$ cat config.mk
export PLATFORM = asap7
export DESIGN_NAME = reg_file_wr_arb_flat
export DESIGN_NICKNAME = d
export VERILOG_FILES = /design/src/rtl/reg_file_wr_arb_if.sv /design/src/rtl/reg_file_wr_arb.sv /design/src/flat_wrapper.sv
export SDC_FILE = /design/constraint.sdc
export NUM_CORES = 1
export LEC_CHECK = 0
export ABC_AREA = 0
export ABC_CLOCK_PERIOD_IN_PS = 250
export BUFFER_PORTS_ARGS = -buffer_cell BUFx2_ASAP7_75t_R
export CORE_MARGIN = 1.2
export CORE_UTILIZATION = 40
export CORNER = TC
export CTS_CLUSTER_SIZE = 12
export DETAILED_ROUTE_END_ITERATION = 8
export PLACE_DENSITY = 0.73
export SLEW_MARGIN = 10
export SYNTH_ARGS = -nofsm -noshare
export SYNTH_HDL_FRONTEND = slang
export SYNTH_SLANG_ARGS = --single-unit
$ cat constraint.sdc
# times in ps, capacitances in fF
create_clock -name clk -period 250 [get_ports clk]
set_clock_uncertainty 5 [all_clocks]
set_input_delay 50 -clock clk [delete_from_list [all_inputs] [get_ports clk]]
set_output_delay 50 -clock clk [all_outputs]
set_load 5 [all_outputs]
$ cat src/rtl/reg_file_wr_arb_if.sv
// Write-arbiter bus: two writeback requesters, the stall input, the register-file write port and the priority flag.
// Latency: n/a (wiring only). The ready signals are combinational and are driven back by the arbiter.
// Backpressure: a requester holds valid, reg and data stable until it sees ready in the same cycle.
interface reg_file_wr_arb_if;
    typedef logic [4:0]  rf_addr_t;
    typedef logic [31:0] word_t;

    logic     hold;

    logic     req0_valid;
    rf_addr_t req0_reg;
    word_t    req0_data;
    logic     req0_ready;

    logic     req1_valid;
    rf_addr_t req1_reg;
    word_t    req1_data;
    logic     req1_ready;

    logic     wr_en;
    rf_addr_t wr_reg;
    word_t    wr_data;
    logic     prio;

    // Requester and pipeline side.
    modport master (
        output hold,
        output req0_valid, req0_reg, req0_data,
        output req1_valid, req1_reg, req1_data,
        input  req0_ready, req1_ready,
        input  wr_en, wr_reg, wr_data, prio
    );

    // Arbiter side.
    modport slave (
        input  hold,
        input  req0_valid, req0_reg, req0_data,
        input  req1_valid, req1_reg, req1_data,
        output req0_ready, req1_ready,
        output wr_en, wr_reg, wr_data, prio
    );
endinterface

$ cat src/rtl/reg_file_wr_arb.sv
// Two-requester register-file write arbiter. On a conflict, priority passes to the loser. Writes to x0 are accepted and then suppressed.
// Latency: 1 cycle from grant to the registered write port. Ready is combinational. Both readies are low while hold or rst is high.
// Optional macro REG_FILE_WR_ARB_STATS_EN adds saturating 16-bit counters: grant0_cnt, grant1_cnt and conflict_cnt.
module reg_file_wr_arb (
    input  logic                clk,
    input  logic                rst,
    reg_file_wr_arb_if.slave    bus
`ifdef REG_FILE_WR_ARB_STATS_EN
    ,
    output logic [15:0]         grant0_cnt,
    output logic [15:0]         grant1_cnt,
    output logic [15:0]         conflict_cnt
`endif
);

    typedef enum logic {
        PRIO_REQ0 = 1'b0,
        PRIO_REQ1 = 1'b1
    } prio_state_t;

    prio_state_t prio_q;
    prio_state_t prio_d;
    logic        grant0;
    logic        grant1;
    logic        conflict;

    // Priority state register. Reset returns priority to requester 0.
    always_ff @(posedge clk or posedge rst) begin
        if (rst) begin
            prio_q <= PRIO_REQ0;
        end else begin
            prio_q <= prio_d;
        end
    end

    // Grant decode and next priority. Only an unstalled conflict moves priority, and it moves to the loser.
    always_comb begin
        grant0   = 1'b0;
        grant1   = 1'b0;
        conflict = 1'b0;
        prio_d   = prio_q;
        if (!rst && !bus.hold) begin
            conflict = bus.req0_valid && bus.req1_valid;
            if (conflict) begin
                if (prio_q == PRIO_REQ0) begin
                    grant0 = 1'b1;
                    prio_d = PRIO_REQ1;
                end else begin
                    grant1 = 1'b1;
                    prio_d = PRIO_REQ0;
                end
            end else begin
                grant0 = bus.req0_valid;
                grant1 = bus.req1_valid;
            end
        end
    end

    assign bus.req0_ready = grant0;
    assign bus.req1_ready = grant1;
    assign bus.prio       = prio_q;

    // Registered write port. A granted x0 write updates reg and data but keeps wr_en low.
    always_ff @(posedge clk or posedge rst) begin
        if (rst) begin
            bus.wr_en   <= 1'b0;
            bus.wr_reg  <= 5'd0;
            bus.wr_data <= 32'd0;
        end else if (grant0) begin
            bus.wr_en   <= (bus.req0_reg != 5'd0);
            bus.wr_reg  <= bus.req0_reg;
            bus.wr_data <= bus.req0_data;
        end else if (grant1) begin
            bus.wr_en   <= (bus.req1_reg != 5'd0);
            bus.wr_reg  <= bus.req1_reg;
            bus.wr_data <= bus.req1_data;
        end else begin
            bus.wr_en   <= 1'b0;
        end
    end

`ifdef REG_FILE_WR_ARB_STATS_EN
    function automatic logic [15:0] sat_inc(input logic [15:0] v);
        return (v == 16'hFFFF) ? v : v + 16'd1;
    endfunction

    // Saturating statistics. A conflict counts only when it is unstalled, which is when it produces a grant.
    always_ff @(posedge clk or posedge rst) begin
        if (rst) begin
            grant0_cnt   <= 16'd0;
            grant1_cnt   <= 16'd0;
            conflict_cnt <= 16'd0;
        end else begin
            if (grant0) begin
                grant0_cnt <= sat_inc(grant0_cnt);
            end
            if (grant1) begin
                grant1_cnt <= sat_inc(grant1_cnt);
            end
            if (conflict) begin
                conflict_cnt <= sat_inc(conflict_cnt);
            end
        end
    end
`endif

endmodule

$ cat src/flat_wrapper.sv
// flat-port wrapper written by rule: the top's interface ports become plain ports
module reg_file_wr_arb_flat 
  (clk, rst, bus_hold, bus_req0_valid, bus_req0_reg, bus_req0_data, bus_req1_valid, bus_req1_reg, bus_req1_data, bus_req0_ready, bus_req1_ready, bus_wr_en, bus_wr_reg, bus_wr_data, bus_prio);
  reg_file_wr_arb_if bus_i ();
  input  logic clk;
  input  logic rst;
  input wire logic [$bits(bus_i.hold)-1:0] bus_hold;
  input wire logic [$bits(bus_i.req0_valid)-1:0] bus_req0_valid;
  input wire logic [$bits(bus_i.req0_reg)-1:0] bus_req0_reg;
  input wire logic [$bits(bus_i.req0_data)-1:0] bus_req0_data;
  input wire logic [$bits(bus_i.req1_valid)-1:0] bus_req1_valid;
  input wire logic [$bits(bus_i.req1_reg)-1:0] bus_req1_reg;
  input wire logic [$bits(bus_i.req1_data)-1:0] bus_req1_data;
  output wire logic [$bits(bus_i.req0_ready)-1:0] bus_req0_ready;
  output wire logic [$bits(bus_i.req1_ready)-1:0] bus_req1_ready;
  output wire logic [$bits(bus_i.wr_en)-1:0] bus_wr_en;
  output wire logic [$bits(bus_i.wr_reg)-1:0] bus_wr_reg;
  output wire logic [$bits(bus_i.wr_data)-1:0] bus_wr_data;
  output wire logic [$bits(bus_i.prio)-1:0] bus_prio;
  assign bus_i.hold = bus_hold;
  assign bus_i.req0_valid = bus_req0_valid;
  assign bus_i.req0_reg = bus_req0_reg;
  assign bus_i.req0_data = bus_req0_data;
  assign bus_i.req1_valid = bus_req1_valid;
  assign bus_i.req1_reg = bus_req1_reg;
  assign bus_i.req1_data = bus_req1_data;
  assign bus_req0_ready = bus_i.req0_ready;
  assign bus_req1_ready = bus_i.req1_ready;
  assign bus_wr_en = bus_i.wr_en;
  assign bus_wr_reg = bus_i.wr_reg;
  assign bus_wr_data = bus_i.wr_data;
  assign bus_prio = bus_i.prio;
  reg_file_wr_arb u_core (.clk(clk), .rst(rst), .bus(bus_i));
endmodule
==> results.yml, run 1 <==
run_status:
  status: "finished with violations"
  violations: "setup timing"
global_route:
  track_usage_pct: 7.92
  grt_pass1_vias: 2723
  grt_pass1_wl_um: 1270
  overflow: 0
  grt_max_degree: 40
place:
  place.gp.congestion: 0.528
  placed_cells: 436
  place_hpwl_um: 610
  port_buffers: 119
synth:
  avgSynthCellArea_um2: 0.137
  netlist_top_cells_count: "OR3x1, INVx1, DFFASRHQNx1, OA211x2, BUFx2"
  async_reset_ff_share_pct: 100
  ys_top_cells_by_area: "DFFASRHQNx1, OR3x1, OA211x2, INVx1, BUFx4f"
  synth_top_area_share_pct: 47.7
  synth_cell_types: 20
  netlist_instances: 226
  seq_area_frac_synth_pct: 47.7
  synthMostInstantiatedCell: "OR3x1"
  yosys_warnings: 1
  yosys.area.top_type: "DFFASRHQNx1"
  ys_seq_elements: 39
  syn_area_um2: 31.0
  ys.flop_type: "DFFASRHQNx1"
finish:
  n_antenna_cell: 0
  area_growth_pct: 41.3
  nFillCells: 458
  largest_reg_flops: 32
  layout.nets: 464
  instances_no_fill: 450
  drive_gt1_share_pct: 48.7
sta:
  worst_pin_slew_ps: 118
  min_period_over_period_pct: 112
  timing.fmax_mhz: 3580
  hold_violations: 0
  setup_viol: 14
  whs_ps: 25.2
  drv_slew: 0
  rsz0062_at_grt: "true"
  fin_ws_ps: -29.4
  relSlewSlack_pct: 63.0
  fin_crit_ps: 279
worst_hold_path:
  min_path_type: "input pin to flip-flop"
  min_path_cells: 3
  min-delay-start: "bus_req0_valid"
  min_to: "u_core.bus.prio"
clock_tree:
  clock_latency_ps: 55
  cts_tree: "done"
  clk_path_buf_depth: 2
  clkTransAtPathRegs_ps: 40
  cts-root-buf: "BUFx2"
  postCtsHoldBufs: 0
  numCtsBuffers: 5
  cts_sinks: 39
  htreeDepth: 2
floorplan:
  initial_core_util_pct: 41.0
  core_um2: 75.6
  die_w_um: 11.2
  rows: 32
  die_h_um: 11.2
  dieArea_um2: 125
  io_pins: 120
critical_path:
  worstReg2RegEnd: "u_core.bus.wr_data[16]"
  crit_fanout: 2
  worst_setup_path_end_kind: "output port"
  r2r_start: "u_core.bus.prio"
  path_class: "flip-flop to output port"
  required_ps: 195
  regToRegSetupSlack_ps: -5
  critical_path_arrival_ps: 224
  ff2ff_path_depth: 7
  cp-start-kind: "flip-flop"
drt:
  via_per_inst: 6.32
  wl_m4_um: 109
  ant_nets: 0
  drt_iter0_markers: 102
  routed_wl_um: 829
  drcViolationCount: 0
  drt-wirelength-per-cell_um: 1.84
  highest-signal-layer: "M5"
  drtPass1Iterations: 4
  wl_m2_um: 293
  vias: 2845
  wl_m3_um: 357
power_and_ir_drop:
  pwr-share-clk_pct: 19.7
  switchingPower_mw: 0.210
  p_leak_nw: 31.6
  p_comb_share_pct: 41.8
  p_int_mw: 0.360
  seqPwrFrac_pct: 38.5
  peakVddDrop_uv: 3060
  powerDensity_nw_per_um2: 13000
  sw_frac_of_total_pct: 36.8
job:
  max-cap-violations: 0
how the worst max path moves through the flow:
stage	start	endpoint	depth (start not counted)
final	u_core.bus.prio	bus_req0_ready	5
after global routing	u_core.bus.prio	bus_req0_ready	5
after CTS	u_core.bus.prio	bus_req0_ready	5
after detailed placement	bus_hold	u_core.bus.wr_data[28]	6
after global placement	bus_hold	u_core.bus.wr_data[29]	6
after floorplan	u_core.bus.prio	u_core.bus.wr_data[20]	7
power by group through the flow:
stage               Clock (mW)  Combinational [mW]  Sequential (mW)
floorplan                    0               0.158            0.224
global placement             0               0.226            0.225
detailed placement           0               0.227            0.225
CTS                      0.113               0.238            0.219
global route             0.117               0.249            0.221
finish                   0.112               0.238            0.219
metrics by stage:
stage	cell area (um2)	utilization [%]	setup WS (ps)	total power [mW]	TNS [ps]
6_report	43.8	57.9	-29.4	0.569	-103
3_3_place_gp	42.3	56.0	6.38	0.451	0
3_5_place_dp	42.3	56.0	4.30	0.453	0
2_1_floorplan	32.7	-	0.628	0.382	0
5_1_grt	43.8	57.9	-37.6	0.587	-197
4_1_cts	43.7	57.8	-28.9	0.570	-74.8
layout make-up:
class / instances / area (um2) / area share, %
Timing Repair Buffer: 135 / 10.6 / 24.2
Clock buffer: 7 / 0.714 / 1.63
Sequential cell: 39 / 14.8 / 33.8
Tie cell: 39 / 1.71 / 3.89
Clock inverter: 1 / 0.0875 / 0.200
Inverter: 43 / 1.92 / 4.39
Multi-Input combinational cell: 122 / 12.1 / 27.7
Tap cell: 64 / 1.87 / 4.26
cells by family (layout without fill, tap and decap cells):
family | after synthesis | in the layout | synth area share, %
xor+xnor | 1 | 1 | 0.517
flops | 39 | 39 | 47.7
simple gates | 79 | 79 | 22.5
buf+inv | 64 | 186 | 13.1
compound gates | 42 | 42 | 16.1
other cells | 1 | 39 | 0.141
critical path: stages (launching register included):
cell	delay (ps)
DFFASRHQNx1	77
INVx3	13
AO211x2	30
INVx2	11
BUFx6f	18
BUFx6f	19
layout by cell type (no fill, tap or decap):
cell type / instances
AND3x1: 1
AO211x2: 1
AO21x2: 1
AO22x1: 1
BUFx2: 121
BUFx3: 11
BUFx6f: 8
BUFx8: 2
DFFASRHQNx1: 39
INVx1: 41
INVx2: 1
INVx3: 1
INVx4: 1
NOR2x1: 1
OA211x2: 38
OA21x2: 1
OR2x2: 1
OR3x1: 74
OR5x1: 2
TIEHIx1: 39
XNOR2x2: 1
what timing repair did:
item,CTS,global route
resized for setup,6,1
setup buffers,5,1
endpoints found under the setup margin,3,17
gates cloned,0,0
pin swaps,1,1
endpoints found under the hold margin,0,0
layer usage:
| metal | up-vias | global-route usage, % |
|---|---|---|
| M2 | 1490 | 17.7 |
| M4 | 74 | 3.42 |
| M7 | - | 0 |
| M3 | 227 | 14.1 |
| M6 | 0 | 0 |
| M1 | 1054 | - |
| M5 | 0 | 4.02 |
No activity file was read; power rests on OpenSTA's default activity.
==> run 2, diff against run 1 <==
--- a/config.mk
+++ b/config.mk
@@ -6,7 +6,6 @@
 export NUM_CORES = 1
 export LEC_CHECK = 0
 export ABC_AREA = 0
-export ABC_CLOCK_PERIOD_IN_PS = 250
 export BUFFER_PORTS_ARGS = -buffer_cell BUFx2_ASAP7_75t_R
 export CORE_MARGIN = 1.2
 export CORE_UTILIZATION = 40
==> constraint.sdc (replaced) <==
# times in ps, capacitances in fF
create_clock -name clk -period 350 [get_ports clk]
set_clock_uncertainty 5 [all_clocks]
set_input_delay 70 -clock clk [delete_from_list [all_inputs] [get_ports clk]]
set_output_delay 70 -clock clk [all_outputs]
set_load 5 [all_outputs]
==> results.yml, run 2 (synthesis gave the netlist of run 1 again) <==
global_route:
  grt_util_m2_pct: 17.2
  busiest_layer: "M2"
  track_usage_pct: 7.89
  grtUsagem4_pct: 3.88
  use_m3_pct: 14.1
  grt_max_degree: 75
  overflow: 0
  grt_pass1_wl_um: 1270
  grt_pass1_vias: 2701
finish:
  layout.nets: 452
  largest_reg_flops: 32
  n_antenna_cell: 0
  nFillCells: 471
  final_common_cell: "BUFx2"
  area_growth_pct: 36.7
  ff_latch_area_um2: 14.8
  multi_input_area_um2: 12.1
  drive_gt1_share_pct: 47.1
  mostFrequentLayoutCells: "BUFx2, OR3x1, INVx1"
floorplan:
  rows: 32
  die_h_um: 11.2
  dieArea_um2: 125
  initial_core_util_pct: 41.0
  core_um2: 75.6
  io_pins: 120
  die_w_um: 11.2
critical_path:
  required_ps: 275
  worst_setup_path_end_kind: "output port"
  crit_fanout: 14
  crit_chain: "INVx3 > AO211x2 > INVx2 > BUFx2"
  slowest_delay_ps: 77
  cp-start-kind: "flip-flop"
  path_class: "flip-flop to output port"
  critical_path_arrival_ps: 241
  crit_path_top_delay_cell: "DFFASRHQNx1"
  crit_family: "flip-flops"
  path_buf_inv: 3
power_and_ir_drop:
  powerDensity_nw_per_um2: 9370
  peakVddDrop_uv: 2020
  p_leak_nw: 28.8
place:
  place.gp.congestion: 0.531
  port_buffers: 119
  place_hpwl_um: 585
clock_tree:
  cts_tree: "done"
  clock_latency_ps: 52
  cts-root-buf: "BUFx2"
  post_cts_resized: 0
  clkTransAtPathRegs_ps: 37
  numCtsBuffers: 5
  postCtsHoldBufs: 0
  cts_sinks: 39
  clk_path_buf_depth: 2
  htreeDepth: 2
  cts_setup_buffers: 0
sta:
  drv_slew: 0
  timing.fmax_mhz: 3170
  worst_pin_slew_ps: 144
  hold_violations: 0
  relSlewSlack_pct: 54.9
  fin_setup_tns_ps: 0
  fin_crit_ps: 316
  min_period_over_period_pct: 90.2
  whs_ps: 44.4
  setup_viol: 0
  rsz0062_at_grt: "false"
drt:
  vias: 2748
  via_per_inst: 6.27
  ant_nets: 0
  drt_iter0_markers: 65
  routed_wl_um: 806
  drcViolationCount: 0
  drtPass1Iterations: 4
  drt-wirelength-per-cell_um: 1.84
worst_hold_path:
  min_path_type: "input pin to async pin"
run_status:
  status: "completed"
job:
  max-cap-violations: 0
-- run 2: stage by stage --
| step | util (%) | power, mW | std cells | worst slack, ps | area [um2] |
|---|---|---|---|---|---|
| 2_1_floorplan | - | 0.273 | 264 | 97.9 | 32.7 |
| 3_3_place_gp | 55.0 | 0.319 | 430 | 66.5 | 41.6 |
| 3_5_place_dp | 55.0 | 0.320 | 430 | 64.4 | 41.6 |
| 4_1_cts | 56.1 | 0.400 | 438 | 32.7 | 42.4 |
| 5_1_grt | 56.1 | 0.411 | 438 | 21.4 | 42.4 |
| 6_report | 56.1 | 0.397 | 438 | 34.4 | 42.4 |
-- run 2: worst min-delay path, delay by kind of cell --
| kind | cells | cell delay, ps |
|---|---|---|
| buffers and inverters | 3 | 74 |
-- run 2: report_power, final --
| group | internal [mW] | switching [mW] |
|---|---|---|
| registers | 0.148 | 0.00841 |
| clock network | 0.0372 | 0.0444 |
| logic | 0.0650 | 0.0939 |
| total | 0.250 | 0.147 |
-- run 2: final timing paths --
check                                             from                endpoint  slack (ps)  cells after the start
worst max-delay path                   u_core.bus.prio          bus_req0_ready          34                      4
worst min-delay path                               rst   u_core.bus.wr_data[6]          44                      3
worst max register to register         u_core.bus.prio  u_core.bus.wr_data[21]          83                      6
worst min register to register  u_core.bus.wr_data[31]  u_core.bus.wr_data[31]          73                      2
max in group asynchronous                          rst         u_core.bus.prio         250                      3
min in group clk                        bus_req0_valid         u_core.bus.prio          50                      3
-- run 2: cell type report --
class / instances / area share (%)
sequential: 39 / 34.9
multi-input combinational: 122 / 28.6
tap: 64 / 4.40
clock inverter: 1 / 0.172
timing repair buffer: 123 / 21.6
inverter: 43 / 4.54
clock buffer: 7 / 1.75
tie: 39 / 4.03
-- run 2: routing by layer --
metal / vias to the layer above / wire [um]
M1: 1030 / -
M2: 1426 / 291
M3: 216 / 342
M4: 74 / 101
M5: 2 / 70
M6: 0 / 0
M7: - / 0
==> run 3, diff against run 2 <==
--- a/config.mk
+++ b/config.mk
@@ -7,7 +7,7 @@
 export LEC_CHECK = 0
 export ABC_AREA = 0
 export BUFFER_PORTS_ARGS = -buffer_cell BUFx2_ASAP7_75t_R
-export CORE_MARGIN = 1.2
+export CORE_MARGIN = 0.5
 export CORE_UTILIZATION = 40
 export CORNER = TC
 export CTS_CLUSTER_SIZE = 12
==> results.yml, run 3 (synthesis gave the netlist of run 1 again) <==
run_status:
  status: "completed"
clock_tree:
  numCtsBuffers: 5
  clk_path_buf_depth: 2
  cts_sinks: 39
  cts_setup_buffers: 0
  clock_latency_ps: 52
  clkTransAtPathRegs_ps: 35
  postCtsHoldBufs: 0
  post_cts_resized: 0
  cts_tree: "done"
  cts-root-buf: "BUFx2"
  htreeDepth: 2
critical_path:
  crit_fanout: 16
  path_class: "flip-flop to output port"
  cp-endpoint: "bus_req0_ready"
  slowest_delay_ps: 77
  critical_path_arrival_ps: 246
  crit_chain: "INVx3 > AO211x2 > INVx2 > BUFx2"
  worstReg2RegEnd: "u_core.bus.wr_data[24]"
  required_ps: 275
  ff2ff_path_depth: 6
  crit_path_top_delay_cell: "DFFASRHQNx1"
  cp-start-kind: "flip-flop"
  regToRegSetupSlack_ps: 80
  worst_setup_path_end_kind: "output port"
  r2r_start: "u_core.bus.prio"
  startpoint: "u_core.bus.prio"
drt:
  drcViolationCount: 0
  drtPass1Iterations: 4
  vias: 2782
  drt-wirelength-per-cell_um: 1.63
  routed_wl_um: 712
  ant_nets: 0
  drt_iter0_markers: 70
  via_per_inst: 6.35
global_route:
  grt_max_degree: 75
  overflow: 0
  grt_pass1_wl_um: 1180
  grt_pass1_vias: 2830
  track_usage_pct: 9.35
finish:
  n_antenna_cell: 0
  area_growth_pct: 36.7
  drive_gt1_share_pct: 47.1
  instances_no_fill: 438
  layout.nets: 452
  final_common_cell: "BUFx2"
  mostFrequentLayoutCells: "BUFx2, OR3x1, INVx1"
  largest_reg_flops: 32
sta:
  fin_crit_ps: 321
  timing.fmax_mhz: 3120
  worst_pin_slew_ps: 144
  relSlewSlack_pct: 55.0
  drv_slew: 0
  rsz0062_at_grt: "false"
  setup_viol: 0
  hold_violations: 0
  min_period_over_period_pct: 91.7
  fin_setup_tns_ps: 0
power_and_ir_drop:
  peakVddDrop_uv: 1960
  p_leak_nw: 28.8
  powerDensity_nw_per_um2: 9350
floorplan:
  die_h_um: 9.80
  initial_core_util_pct: 41.0
  rows: 32
  io_pins: 120
  dieArea_um2: 96.1
  core_um2: 75.6
  die_w_um: 9.80
place:
  placed_cells: 430
  place_hpwl_um: 502
  place.gp.congestion: 0.541
  port_buffers: 119
job:
  max-cap-violations: 0
worst_hold_path:
  min_path_type: "input pin to async pin"
-- run 3: worst max-delay path, delay by kind of cell, from the launching register on --
kind | cells | cell delay (ps)
AOI/OAI and AO/OA | 1 | 32
DFF | 1 | 77
buffers and inverters | 3 | 80
-- run 3: worst min-delay path by stage --
stage | from | cells past startpoint | end | slack, ps
6_report | rst | 3 | u_core.bus.wr_data[7] | 44
5_1_grt | bus_req0_valid | 3 | u_core.bus.prio | 45
4_1_cts | bus_req0_valid | 3 | u_core.bus.prio | 49
3_5_place_dp | u_core.bus.wr_data[2] | 2 | u_core.bus.wr_data[2] | 75
3_3_place_gp | u_core.bus.wr_data[23] | 2 | u_core.bus.wr_data[23] | 74
2_1_floorplan | u_core.bus.prio | 1 | u_core.bus.prio | 78
-- run 3: final cells by class --
class                   count  area [um2]
repair buffers            123        9.14
multi-input cells         122        12.1
fillers                   461        33.2
inverters                  43        1.92
clock inverters             1      0.0729
clock buffers               7       0.744
well taps                  64        1.87
flip-flops and latches     39        14.8
tie cells                  39        1.71
-- run 3: per-stage QoR --
stage	area, um2	power [mW]	hold slack [ps]	worst slack [ps]	util (%)
detailed placement	41.6	0.319	74.5	62.5	55.0
global placement	41.6	0.318	74.4	64.0	55.0
global route	42.4	0.409	45.2	16.7	56.1
finish	42.4	0.396	43.8	29.1	56.1
CTS	42.4	0.398	48.5	27.9	56.1
floorplan	32.7	0.273	78.3	97.9	-
-- run 3: metal layers --
metal | global-route usage, % | wire [um] | vias up
M2 | 20.8 | 263 | 1459
M1 | - | - | 1030
M7 | 0 | 0 | -
M5 | 3.40 | 38 | 0
M3 | 18.5 | 340 | 223
M4 | 3.07 | 70 | 70
M6 | 0 | 0 | 0
-- run 3: power by group --
| group | total [mW] | leakage (nW) | internal [mW] | switching, mW |
|---|---|---|---|---|
| Combinational | 0.158 | 20.5 | 0.0650 | 0.0933 |
| Clock | 0.0813 | 0.964 | 0.0372 | 0.0441 |
| Sequential | 0.157 | 7.30 | 0.148 | 0.00852 |
